**src/rtl/axil_sram_slave.sv**
```systemverilog
// AXI4-Lite word-addressed slave onto a single-port synchronous SRAM, write/read sharing one port.
// Define AXIL_SRAM_RANGE_CHECK_EN to answer out-of-range addresses with SLVERR instead of aliasing.
module axil_sram_slave #(
    parameter int unsigned C_S_AXI_ADDR_WIDTH = 18,
    parameter int unsigned C_S_AXI_DATA_WIDTH = 32,
    parameter int unsigned MEMORY_ADDR_WIDTH  = 18,
    parameter int unsigned MEMORY_DATA_WIDTH  = 16,
    parameter int unsigned SRAM_READ_LATENCY  = 2
) (
    input  logic                              S_AXI_ACLK,
    input  logic                              S_AXI_ARESETN,
    input  logic [C_S_AXI_ADDR_WIDTH-1:0]     S_AXI_AWADDR,
    input  logic                              S_AXI_AWVALID,
    output logic                              S_AXI_AWREADY,
    input  logic [C_S_AXI_DATA_WIDTH-1:0]     S_AXI_WDATA,
    input  logic [C_S_AXI_DATA_WIDTH/8-1:0]   S_AXI_WSTB,
    input  logic                              S_AXI_WAVALID,
    output logic                              S_AXI_WREADY,
    output logic [1:0]                        S_AXI_BRESP,
    output logic                              S_AXI_BVALID,
    input  logic                              S_AXI_BREADY,
    input  logic [C_S_AXI_ADDR_WIDTH-1:0]     S_AXI_ARADDR,
    input  logic                              S_AXI_ARVALID,
    output logic                              S_AXI_ARREADY,
    output logic [C_S_AXI_DATA_WIDTH-1:0]     S_AXI_RDATA,
    output logic [1:0]                        S_AXI_RRESP,
    output logic                              S_AXI_RVALID,
    input  logic                              S_AXI_RREADY,
    output logic [MEMORY_ADDR_WIDTH-1:0]      SRAM_address,
    output logic [MEMORY_DATA_WIDTH-1:0]      SRAM_write_data,
    output logic                              SRAM_we_n,
    output logic                              SRAM_ub_n,
    output logic                              SRAM_lb_n,
    input  logic [MEMORY_DATA_WIDTH-1:0]      SRAM_read_data
);

    localparam int unsigned CNT_W = (SRAM_READ_LATENCY > 1) ? $clog2(SRAM_READ_LATENCY) : 1;
    localparam logic [CNT_W-1:0] CNT_LOAD = CNT_W'(SRAM_READ_LATENCY - 1);
    localparam logic [1:0] RESP_OKAY   = 2'b00;
    localparam logic [1:0] RESP_SLVERR = 2'b10;
    localparam logic GRANT_WR = 1'b0;
    localparam logic GRANT_RD = 1'b1;

    typedef enum logic [1:0] {R_IDLE = 2'd0, R_REQ = 2'd1, R_WAIT = 2'd2, R_RESP = 2'd3} r_state_e;

    r_state_e r_state_q, r_state_d;
    logic [CNT_W-1:0]              cnt_q;
    logic                          last_grant_q;
    logic                          aw_full_q, w_full_q;
    logic [C_S_AXI_ADDR_WIDTH-1:0] aw_addr_q, rd_addr_q;
    logic [MEMORY_DATA_WIDTH-1:0]  w_data_q;
    logic [1:0]                    w_strb_q;

    logic aw_hs_c, w_hs_c, ar_hs_c;
    logic aw_full_d_c, w_full_d_c;
    logic wr_req_c, rd_req_c, wr_go_c, rd_go_c;
    logic rd_capture_c, r_done_c, arready_d_c;
    logic wr_oob_c, rd_oob_c;
    logic unused_bits;

`ifdef AXIL_SRAM_RANGE_CHECK_EN
    assign wr_oob_c = (aw_addr_q >> MEMORY_ADDR_WIDTH) != '0;
    assign rd_oob_c = (rd_addr_q >> MEMORY_ADDR_WIDTH) != '0;
`else
    assign wr_oob_c = 1'b0;
    assign rd_oob_c = 1'b0;
`endif

    assign unused_bits = ^{S_AXI_WDATA, S_AXI_WSTB, aw_addr_q, rd_addr_q};

    // Handshakes and port arbitration; a write may not issue while a read owns the port.
    always_comb begin : arb
        aw_hs_c     = S_AXI_AWVALID && S_AXI_AWREADY;
        w_hs_c      = S_AXI_WAVALID && S_AXI_WREADY;
        ar_hs_c     = S_AXI_ARVALID && S_AXI_ARREADY;
        wr_req_c    = aw_full_q && w_full_q && !S_AXI_BVALID && (r_state_q != R_WAIT);
        rd_req_c    = (r_state_q == R_REQ);
        wr_go_c     = wr_req_c && (!rd_req_c || (last_grant_q == GRANT_RD));
        rd_go_c     = rd_req_c && (!wr_req_c || (last_grant_q == GRANT_WR));
        aw_full_d_c = aw_hs_c || (aw_full_q && !wr_go_c);
        w_full_d_c  = w_hs_c || (w_full_q && !wr_go_c);
    end

    always_ff @(posedge S_AXI_ACLK) begin : r_state_reg
        if (!S_AXI_ARESETN) r_state_q <= R_IDLE;
        else                r_state_q <= r_state_d;
    end

    always_comb begin : r_next
        r_state_d = r_state_q;
        case (r_state_q)
            R_IDLE:  if (ar_hs_c)        r_state_d = R_REQ;
            R_REQ:   if (rd_go_c)        r_state_d = R_WAIT;
            R_WAIT:  if (cnt_q == '0)    r_state_d = R_RESP;
            R_RESP:  if (S_AXI_RREADY)   r_state_d = R_IDLE;
            default:                     r_state_d = R_IDLE;
        endcase
    end

    always_comb begin : r_out
        rd_capture_c = (r_state_q == R_WAIT) && (cnt_q == '0);
        r_done_c     = (r_state_q == R_RESP) && S_AXI_RREADY;
        arready_d_c  = (r_state_d == R_IDLE);
    end

    // Write holding registers and B channel.
    always_ff @(posedge S_AXI_ACLK) begin : wr_path
        if (!S_AXI_ARESETN) begin
            aw_full_q     <= 1'b0;
            w_full_q      <= 1'b0;
            aw_addr_q     <= '0;
            w_data_q      <= '0;
            w_strb_q      <= '0;
            S_AXI_AWREADY <= 1'b0;
            S_AXI_WREADY  <= 1'b0;
            S_AXI_BVALID  <= 1'b0;
            S_AXI_BRESP   <= RESP_OKAY;
            last_grant_q  <= GRANT_RD;
        end else begin
            aw_full_q     <= aw_full_d_c;
            w_full_q      <= w_full_d_c;
            S_AXI_AWREADY <= !aw_full_d_c;
            S_AXI_WREADY  <= !w_full_d_c;
            if (aw_hs_c) aw_addr_q <= S_AXI_AWADDR;
            if (w_hs_c) begin
                w_data_q <= S_AXI_WDATA[MEMORY_DATA_WIDTH-1:0];
                w_strb_q <= S_AXI_WSTB[1:0];
            end
            if (wr_go_c) begin
                S_AXI_BVALID <= 1'b1;
                S_AXI_BRESP  <= wr_oob_c ? RESP_SLVERR : RESP_OKAY;
            end else if (S_AXI_BVALID && S_AXI_BREADY) begin
                S_AXI_BVALID <= 1'b0;
            end
            if (wr_go_c)      last_grant_q <= GRANT_WR;
            else if (rd_go_c) last_grant_q <= GRANT_RD;
        end
    end

    // SRAM port drive; we_n is a single-cycle pulse, address held through a read.
    always_ff @(posedge S_AXI_ACLK) begin : sram_drive
        if (!S_AXI_ARESETN) begin
            SRAM_address    <= '0;
            SRAM_write_data <= '0;
            SRAM_we_n       <= 1'b1;
            SRAM_ub_n       <= 1'b1;
            SRAM_lb_n       <= 1'b1;
        end else begin
            SRAM_we_n <= 1'b1;
            if (wr_go_c) begin
                SRAM_address    <= MEMORY_ADDR_WIDTH'(aw_addr_q);
                SRAM_write_data <= w_data_q;
                SRAM_we_n       <= wr_oob_c;
                SRAM_ub_n       <= !w_strb_q[1] || wr_oob_c;
                SRAM_lb_n       <= !w_strb_q[0] || wr_oob_c;
            end else if (rd_go_c) begin
                SRAM_address <= MEMORY_ADDR_WIDTH'(rd_addr_q);
                SRAM_ub_n    <= 1'b0;
                SRAM_lb_n    <= 1'b0;
            end
        end
    end

    // Read address latch, latency counter and R channel.
    always_ff @(posedge S_AXI_ACLK) begin : rd_path
        if (!S_AXI_ARESETN) begin
            rd_addr_q     <= '0;
            cnt_q         <= '0;
            S_AXI_ARREADY <= 1'b0;
            S_AXI_RVALID  <= 1'b0;
            S_AXI_RDATA   <= '0;
            S_AXI_RRESP   <= RESP_OKAY;
        end else begin
            S_AXI_ARREADY <= arready_d_c;
            if (ar_hs_c) rd_addr_q <= S_AXI_ARADDR;
            if (rd_go_c)                                 cnt_q <= CNT_LOAD;
            else if ((r_state_q == R_WAIT) && (cnt_q != '0)) cnt_q <= cnt_q - CNT_W'(1);
            if (rd_capture_c) begin
                S_AXI_RVALID <= 1'b1;
                S_AXI_RDATA  <= rd_oob_c ? '0 : C_S_AXI_DATA_WIDTH'(SRAM_read_data);
                S_AXI_RRESP  <= rd_oob_c ? RESP_SLVERR : RESP_OKAY;
            end else if (r_done_c) begin
                S_AXI_RVALID <= 1'b0;
            end
        end
    end

endmodule

```
**config.mk**
```make
export PLATFORM = asap7
export DESIGN_NAME = axil_sram_slave
export DESIGN_NICKNAME = d
export VERILOG_FILES = /design/src/rtl/axil_sram_slave.sv
export SDC_FILE = /design/constraint.sdc
export NUM_CORES = 1
export LEC_CHECK = 0
export BUFFER_PORTS_ARGS = -buffer_cell BUFx2_ASAP7_75t_R
export CAP_MARGIN = 40
export CORE_ASPECT_RATIO = 1.2
export CORE_MARGIN = 1
export CORE_UTILIZATION = 30
export CORNER = WC
export CTS_CLUSTER_SIZE = 30
export DETAILED_ROUTE_END_ITERATION = 12
export HOLD_SLACK_MARGIN = 8.0
export PLACE_DENSITY = 0.61
export SETUP_SLACK_MARGIN = 10.0
export SYNTH_ARGS = -nofsm -noshare
export SYNTH_HDL_FRONTEND = slang
export SYNTH_SLANG_ARGS = --single-unit
```
**constraint.sdc**
```tcl
# times in ps, capacitances in fF
create_clock -name S_AXI_ACLK -period 380 [get_ports S_AXI_ACLK]
set_input_delay 76 -clock S_AXI_ACLK [delete_from_list [all_inputs] [get_ports S_AXI_ACLK]]
set_output_delay 76 -clock S_AXI_ACLK [all_outputs]
set_load 5 [all_outputs]
```
==> results of run 1 <==
Yosys cell counts:
| cell type | number | area [um2] |
|---|---|---|
| BUFx2 | 142 | 10.4 |
| DFFHQNx1 | 118 | 34.4 |
| INVx1 | 97 | 4.24 |
| OA211x2 | 87 | 10.1 |
| AO21x1 | 74 | 6.47 |
| NAND2x1 | 42 | 3.67 |
| BUFx3 | 24 | 2.10 |
| AND2x2 | 23 | 2.01 |
| AO32x1 | 18 | 2.10 |
| NAND3x1 | 18 | 2.89 |
| OA21x2 | 9 | 0.919 |
| NOR2x1 | 5 | 0.437 |
| BUFx6f | 4 | 0.583 |
| OR3x1 | 3 | 0.262 |
| AND3x1 | 2 | 0.175 |
| AO221x1 | 2 | 0.292 |
| AOI21x1 | 2 | 0.233 |
| BUFx12f | 2 | 0.525 |
| AND5x1 | 1 | 0.117 |
| AOI211x1 | 1 | 0.175 |
| BUFx4f | 1 | 0.117 |
| NAND2x2 | 1 | 0.146 |
| OR3x2 | 1 | 0.102 |
| OR4x1 | 1 | 0.102 |
| OR5x1 | 1 | 0.117 |
| TIELOx1 | 1 | 0.0437 |
layout make-up:
type                    count  area, um2  share of cell area, %
flip-flops and latches    118       34.4                   34.9
inverters                  97       4.29                   4.35
repair buffers            240       18.6                   18.9
clock buffers              26       5.45                   5.54
clock inverters             6      0.525                  0.533
tie cells                  20      0.875                  0.888
well taps                 134       3.91                   3.97
multi-input cells         291       30.4                   30.9
logic make-up (layout without fill, tap and decap cells):
logic type	count (synthesis)	after routing
AOI/OAI and AO/OA	193	193
buffers and inverters	270	369
DFF	118	118
other	1	20
and+or+nand+nor	98	98
registers in the layout (all words and copies together) (netlist names), 2 cells and up:
name / cells
r_state_q: 2
SRAM_write_data: 16
S_AXI_RDATA: 16
aw_addr_q: 18
SRAM_address: 18
rd_addr_q: 18
w_data_q: 16
w_strb_q: 2
final timing paths:
kind	cells past startpoint	from	end	slack [ps]
worst max register to register	6	r_state_q[0]	SRAM_write_data[11]	19
worst min register to register	1	w_strb_q[0]	SRAM_lb_n	96
worst min-delay path	3	S_AXI_ARESETN	SRAM_we_n	14
worst max-delay path	6	r_state_q[0]	SRAM_write_data[11]	19
where the power goes:
| part | switching (mW) | internal [mW] |
|---|---|---|
| Combinational | 0.0824 | 0.0804 |
| Clock | 0.128 | 0.241 |
| Sequential | 0.0111 | 0.328 |
tightest hold or removal path: cells and delay by family:
family	cells	cell delay, ps
AND/OR/NAND/NOR	1	18
buffers and inverters	2	58
metal layers:
layer	part of all wire [%]	routed length [um]	vias to the layer above
M1	-	-	2323
M2	39	670	2988
M3	48	822	312
M4	7.5	129	103
M5	5.6	96	0
M6	0	0	0
M7	0	0	-
repair_timing:
action,4_1_cts,5_1_grt
setup endpoints to repair,3,28
hold buffers,72,0
setup buffers,3,5
pin swaps,0,9
gates cloned,0,0
resized for setup,7,11
endpoints found under the hold margin,74,0
per-stage QoR:
step           std cells  util, %  cell area, um2  setup slack, ps
2_1_floorplan        699        -            84.0             11.3
3_3_place_gp         820     31.5            86.1             18.2
3_5_place_dp         820     31.5            86.1             17.4
4_1_cts              927     35.7            97.7             10.7
5_1_grt              932     36.0            98.5             8.79
6_report             932     36.0            98.5             19.1
==> results by group, run 1 <==
Detailed routing
  • Post-route DRC: 0
  • Via count: around 5700
  • WL per Instance: about 1.8 um
  • Routed WL: roughly 1.7 mm
  • Pre-antenna DRT Iters: 4
  • Vias per Instance: a little over 6
  • Antenna Nets Post-Route: 0
  • Initial DRC count: between 100 and 150

Global routing
  • M4 Resource Use GR: under 10%
  • GR Overflow Total: 0
  • First-pass GRT wire length: ~2.7 mm
  • GRT Total Usage: around 6%
  • M2 GRT Util: a little over an eighth
  • GR peak layer: M2
  • Largest net degree at the start of global routing: 49
  • Grt M3 use: a little under an eighth
  • Vias in the first global route: 5543

Timing
  • Final Cycle Share: between 90% and 100%
  • Max Clock Freq: 2770 MHz
  • Tightest Pin Transition: between 100 and 150 ps
  • Final TNS setup: 0 ps
  • Max-slew violation count: 0
  • RSZ-0062 raised after global routing: true
  • Clock Skew: 8.06 ps
  • Final setup fails: 0
  • Worst hold slack: 13.5 ps
  • Hold Fails Final Rpt: 0
  • Rel. slew slack: between 60% and 70%
  • Final min period: approximately 360 ps

Pwr
  • Power per cell area: 8860 nW/um2
  • Leak Pwr: 1310 nW
  • Total power: approximately 0.87 mW
  • Peak VDD IR: between 2000 and 3000 uV

Synth
  • Post-synthesis cell count: slightly below 700
  • Area of the mapped netlist: roughly 83 um2
  • Cell variety after synth: 26
  • FF+latch count, synth: approximately 120
  • XOR/XNOR Fraction of Synth Area: 0%
  • Area share of fa/ha/maj cells after synthesis: 0%
  • Yosys synthesis warning count: 1
  • Post-synthesis compound-gate area fraction: between 20% and 30%
  • Simple logic cell fraction of the synthesized area: about an eighth
  • Largest family of logic cells by synthesized area: compound AO/OA/AOI/OAI gates
  • Mapped Avg Cell Area: 0.122 um2
  • Sequential fraction of the synthesis area: approximately two fifths

Die
  • Top-Level Pins: 173
  • Die W: approximately 17 um
  • Core area: 274 um2
  • # rows: 67
  • DIE AREA: approximately 350 um2
  • Initial Util: between 30% and 40%
  • Die Y: 20.2 um

Clock tree
  • Clock Pin Slew Worst Setup and Hold Paths: ~22 ps
  • CTS Buf Count: 17
  • Clk Tree Root Cell: BUFx4
  • TritonCTS clock tree: done
  • Clk sinks: about 120
  • Clk Latency, worst-skew pair: approximately 120 ps
  • Max clock buf depth: 2
  • Htree depth: 4

Setup path
  • CP max stage delay: between 80 and 90 ps
  • Worst path top cell family by delay: buffers and inverters
  • Sum of buffers and inverters on the critical path: 3
  • Worst Path Arrival: 473 ps
  • CP Cell Sequence: BUFx2 -> OR3x1 -> BUFx3 -> BUFx6f -> AO21x1 -> OA211x2
  • Critical-path maximum fanout: 16
  • Critical Path RT: 492 ps
  • Crit start category: flop
  • Slowest-stage cell, CP: DFFHQNx1
  • Critical path class: flop to flop
  • Setup crit end kind: flop

Job
  • Maxcap violations: 0

Final layout
  • Commonest non-fill, non-tap cell in the layout: BUFx2
  • Fillers: approximately 1300
  • Fraction of layout cells with a size suffix above 1: between 40% and 50%
  • Final net count: 880
  • Commonest non-fill, non-tap cells in the layout: 224 x BUFx2, 118 x DFFHQNx1, 94 x INVx1, 87 x OA211x2, 74 x AO21x1
  • Diode count: 0
  • Layout area overhead: 19.0%

Status
  • Status: complete, no violations

Placement
  • Final GP Congestion: approximately 0.53
  • Post-DP HPWL: between 1 and 1.5 mm
  • # port buffers: ~130

Hold path
  • HP Class: input port to flop
Power figures use the tool's default switching activity.
==> run 2, diff against run 1 <==
--- a/config.mk
+++ b/config.mk
@@ -9,12 +9,13 @@
 export CAP_MARGIN = 40
 export CORE_ASPECT_RATIO = 1.2
 export CORE_MARGIN = 1
-export CORE_UTILIZATION = 30
+export CORE_UTILIZATION = 49
 export CORNER = WC
 export CTS_CLUSTER_SIZE = 30
 export DETAILED_ROUTE_END_ITERATION = 12
+export GPL_ROUTABILITY_DRIVEN = 0
 export HOLD_SLACK_MARGIN = 8.0
-export PLACE_DENSITY = 0.61
+export PLACE_DENSITY = 0.86
 export SETUP_SLACK_MARGIN = 10.0
 export SYNTH_ARGS = -nofsm -noshare
 export SYNTH_HDL_FRONTEND = slang
==> constraint.sdc (replaced) <==
# times in ps, capacitances in fF
create_clock -name S_AXI_ACLK -period 380 [get_ports S_AXI_ACLK]
set_input_delay 38 -clock S_AXI_ACLK [delete_from_list [all_inputs] [get_ports S_AXI_ACLK]]
set_output_delay 38 -clock S_AXI_ACLK [all_outputs]
set_load 5 [all_outputs]
==> results by group, run 2 (synthesis gave the netlist of run 1 again) <==
Detailed routing
  • Routed WL: between 1.5 and 2 mm
  • Routed wl M4: ~170 um
  • Via count: slightly above 6000
  • Pre-antenna DRT Iters: 4
  • Antenna Nets Post-Route: 0
  • Initial DRC count: ~120
  • M3 WL: 892 um
  • M2 WL: 607 um
  • WL per Instance: ~1.8 um
  • Post-route DRC: 0
  • Vias per Instance: roughly 6.3
  • Uppermost layer routed: M5

Timing
  • Final TNS setup: 0 ps
  • Final min period: around 360 ps
  • Final setup fails: 0
  • Max Clock Freq: approximately 2800 MHz
  • Final setup slack of the worst path: about 19 ps
  • Max-slew violation count: 0
  • Worst hold slack: 15.9 ps
  • RSZ-0062 raised after global routing: true
  • Tightest Pin Transition: 121 ps
  • Hold Fails Final Rpt: 0
  • Final Cycle Share: 94.9%
  • Clock Skew: 7.61 ps
  • Rel. slew slack: approximately 62%

Clock tree
  • CTS Buf Count: 17
  • Clk Latency, worst-skew pair: ~120 ps
  • Htree depth: 4
  • Max clock buf depth: 2
  • Clock Pin Slew Worst Setup and Hold Paths: 21 ps
  • TritonCTS clock tree: done
  • Clk sinks: 118
  • Clk Tree Root Cell: BUFx4

Die
  • Initial Util: about half
  • DIE AREA: around 230 um2
  • Core area: around 170 um2
  • Top-Level Pins: 173
  • # rows: 52
  • Die W: around 14 um
  • Die Y: approximately 16 um

Final layout
  • Sequential Area: ~34 um2
  • Post-route design area: between 100 and 150 um2
  • Commonest non-fill, non-tap cells in the layout: 300 x BUFx2, 118 x DFFHQNx1, 97 x INVx1, 87 x OA211x2, 74 x AO21x1
  • Diode count: 0
  • Final net count: 958
  • Fillers: roughly 750
  • Multi-input combinational cell area: approximately 31 um2
  • Fraction of layout cells with a size suffix above 1: roughly 54%
  • Commonest non-fill, non-tap cell in the layout: BUFx2
  • Layout area overhead: 25.0%
  • Top Registers: SRAM_address x18, aw_addr_q x18, rd_addr_q x18

Pwr
  • Total power: 0.879 mW
  • Peak VDD IR: 2630 uV
  • Power per cell area: between 8000 and 9000 nW/um2
  • Leak Pwr: about 1400 nW

Setup path
  • Critical-path maximum fanout: 25
  • Setup crit end kind: flop
  • Crit start category: flop
  • CP Cell Sequence: INVx1 -> OR3x1 -> BUFx5 -> NAND3x1 -> AO32x1
  • Worst Path Arrival: between 400 and 500 ps
  • CP max stage delay: 94 ps
  • Worst path top cell family by delay: simple AND/OR/NAND/NOR gates
  • Critical Path RT: around 480 ps
  • Sum of buffers and inverters on the critical path: 2
  • Critical path class: flop to flop
  • Worst R2R Setup Slack: between 15 and 20 ps
  • Slowest-stage cell, CP: DFFHQNx1

Global routing
  • GRT Total Usage: a little under a tenth
  • First-pass GRT wire length: 2.76 mm
  • GR Overflow Total: 0
  • Vias in the first global route: between 6000 and 7000
  • Largest net degree at the start of global routing: 40

Placement
  • Post-DP HPWL: roughly 1.1 mm
  • # port buffers: 134
  • Placed Area: ~86 um2
  • Pre-CTS setup slack: 14.5 ps

Hold path
  • HP Class: input port to flop

Job
  • Maxcap violations: 0

Status
  • Status: complete, no violations
==> run 2: changes by cell type in the layout (fill, tap and decap cells not counted), moves of 2 or more <==
cell,before,now
BUFx6f,9,11
INVx2,3,0
INVx1,94,97
BUFx5,0,3
BUFx2,224,300
BUFx4f,2,6
INVx5,3,0
BUFx10,22,18
==> run 2: final timing paths <==
path	from	endpoint	cells after the start
worst max-delay path	r_state_q[1]	SRAM_address[17]	5
worst min register to register	w_strb_q[1]	SRAM_ub_n	1
worst min-delay path	S_AXI_RREADY	S_AXI_ARREADY	4
worst max register to register	r_state_q[1]	SRAM_address[17]	5
==> run 2: per-stage QoR <==
stage          util, %  instances
2_1_floorplan        -        699
3_3_place_gp      51.5        791
3_5_place_dp      51.5        791
4_1_cts           61.9        976
5_1_grt           62.3        980
6_report          62.3        980
==> run 2: repair_timing <==
item | 4_1_cts | 5_1_grt
cloned | 0 | 2
hold buffers | 153 | 1
hold endpoints to repair | 83 | 1
endpoints found under the setup margin | 2 | 40
gates resized for setup | 3 | 8
pin swaps | 0 | 2
setup buffers | 0 | 1
==> run 2: tightest hold or removal path: stages <==
cell and delay (ps):
BUFx2 23, BUFx2 29, AO21x1 29, AND5x1 37
==> run 2: cell type report <==
type | instances | area share [%]
tie | 20 | 0.846
clock buffer | 30 | 5.70
tap | 104 | 2.93
clock inverter | 2 | 0.141
inverter | 97 | 4.10
timing repair buffer | 316 | 23.3
multi-input combinational | 293 | 29.7
sequential | 118 | 33.3
==> run 2: power breakdown <==
group | internal, mW | switching (mW)
clock | 0.250 | 0.116
combinational | 0.0863 | 0.0854
sequential | 0.328 | 0.0116
total | 0.665 | 0.213
==> run 2: per-layer routing <==
layer  track usage [%]  vias up
M2                18.8     3226
M7                   0        -
M5                3.29        0
M1                   -     2482
M3                20.0      392
M4                3.83      104
M6                   0        0
==> run 3, diff against run 2 <==
--- a/config.mk
+++ b/config.mk
@@ -14,8 +14,10 @@
 export CTS_CLUSTER_SIZE = 30
 export DETAILED_ROUTE_END_ITERATION = 12
 export GPL_ROUTABILITY_DRIVEN = 0
+export GPL_TIMING_DRIVEN = 0
 export HOLD_SLACK_MARGIN = 8.0
 export PLACE_DENSITY = 0.86
+export RECOVER_POWER = 50
 export SETUP_SLACK_MARGIN = 10.0
 export SYNTH_ARGS = -nofsm -noshare
 export SYNTH_HDL_FRONTEND = slang
==> results by group, run 3 (synthesis gave the netlist of run 1 again) <==
Detailed routing
  • Antenna Nets Post-Route: 0
  • Via count: between 6000 and 7000
  • Pre-antenna DRT Iters: 4
  • M2 WL: between 600 and 700 um
  • WL per Instance: about 1.8 um
  • Post-route DRC: 0
  • Routed wl M4: around 210 um
  • Vias per Instance: about 6
  • Routed WL: 1.89 mm
  • M3 WL: 967 um
  • Initial DRC count: 103

Timing
  • Final setup slack of the worst path: -3.98 ps
  • Hold Fails Final Rpt: 0
  • Max-slew violation count: 0
  • Rel. slew slack: 67.7%
  • Max Clock Freq: 2600 MHz
  • Final min period: ~380 ps
  • Final setup fails: 5
  • Worst hold slack: approximately 14 ps
  • RSZ-0062 raised after global routing: true
  • Final TNS setup: -12.4 ps
  • Clock Skew: just over 9 ps
  • Tightest Pin Transition: roughly 100 ps
  • Final Cycle Share: 101%

Placement
  • DP Cell Count: a little over 900
  • # port buffers: roughly 130
  • Pre-CTS setup slack: -13.2 ps
  • Post-DP HPWL: between 1 and 1.5 mm
  • Placed Area: slightly below 100 um2

Global routing
  • GR Overflow Total: 0
  • Largest net degree at the start of global routing: 20
  • GRT Total Usage: a little over 10%
  • Vias in the first global route: between 6000 and 7000
  • First-pass GRT wire length: approximately 3 mm

Status
  • Violated checks: negative setup slack
  • Status: finished with violations

Clock tree
  • TritonCTS clock tree: done
  • CTS Buf Count: 17
  • Clk sinks: 118
  • Htree depth: 4
  • Clock Pin Slew Worst Setup and Hold Paths: approximately 20 ps
  • Clk Tree Root Cell: BUFx4
  • Max clock buf depth: 2
  • Clk Latency, worst-skew pair: 123 ps

Setup path
  • Setup crit end kind: flop
  • Critical-path maximum fanout: 10
  • Crit start category: flop
  • Critical path class: flop to flop
  • Worst Path Arrival: about 490 ps
  • Critical Path RT: ~480 ps

Final layout
  • Final net count: 1034
  • Layout area overhead: 33.3%
  • Fin cells: around 1100
  • Commonest non-fill, non-tap cell in the layout: BUFx2
  • Diode count: 0
  • Post-route design area: roughly 110 um2
  • Commonest non-fill, non-tap cells in the layout: 336 x BUFx2, 118 x DFFHQNx1, 95 x INVx1, 87 x OA211x2, 74 x AO21x1
  • Final core utilization: 66.4%
  • Fraction of layout cells with a size suffix above 1: roughly 59%
  • Top Registers: SRAM_address x18, aw_addr_q x18, rd_addr_q x18

Hold path
  • HP Class: input port to flop

Die
  • Top-Level Pins: approximately 170
  • DIE AREA: ~230 um2
  • Initial Util: between 40% and 50%
  • # rows: 52
  • Core area: 166 um2
  • Die Y: 16.2 um
  • Die W: 13.9 um

Pwr
  • Power per cell area: 7620 nW/um2
  • Leak Pwr: approximately 1700 nW
  • Total power: ~0.84 mW
  • Peak VDD IR: around 2800 uV

Job
  • Maxcap violations: 0
-- run 3: changes by cell type in the layout (fill, tap and decap cells not counted), moves of 2 or more --
cell     change
BUFx2       +36
BUFx24       -3
BUFx3       +29
NAND3x2      +2
NAND3x1      -2
BUFx12f      +6
NAND2x1      -7
BUFx5        -3
NAND2x2      +6
BUFx4f       -3
INVx3        +6
INVx1        -2
BUFx6f       +9
-- run 3: per-layer routing --
layer / track usage [%] / vias to the layer above / share of wire, %
M3: 21.7 / 418 / 51
M7: 0 / - / 0
M2: 20.4 / 3328 / 33
M4: 4.13 / 106 / 11
M6: 0 / 0 / 0
M5: 3.31 / 0 / 4.2
M1: - / 2628 / -
-- run 3: repair_timing --
action | CTS | global route
pin swaps | 23 | 22
setup buffers | 15 | 10
hold endpoints to repair | 79 | 2
hold buffers | 76 | 2
gates resized for setup | 48 | 28
endpoints found under the setup margin | 48 | 47
cloned | 5 | 1
-- run 3: final cells by class --
cell class	instances	area (um2)
fillers	769	55.7
flip-flops and latches	118	34.4
multi-input cells	291	31.1
repair buffers	241	18.5
plain buffers	153	13.3
inverters	97	4.29
clock buffers	24	4.27
well taps	104	3.03
tie cells	20	0.875
clock inverters	7	0.510
-- run 3: worst paths after layout --
path / from / to / slack, ps / cells after the start
max: r_state_q[1] / S_AXI_RDATA[14] / -4 / 6
min: S_AXI_ARESETN / SRAM_we_n / 14 / 4
max reg2reg: r_state_q[1] / S_AXI_RDATA[14] / -4 / 6
min reg2reg: w_strb_q[0] / SRAM_lb_n / 99 / 1
-- run 3: power breakdown --
group | total (mW) | internal (mW) | switching, mW
logic | 0.200 | 0.106 | 0.0923
registers | 0.341 | 0.328 | 0.0125
clock network | 0.299 | 0.183 | 0.116
total | 0.840 | 0.618 | 0.221
-- run 3: critical path, stage by stage, from the launching register on --
cell      delay [ps]
DFFHQNx1          91
BUFx2             60
OR3x2             80
BUFx6f            45
NAND2x1           18
OA211x2           42
BUFx3             26
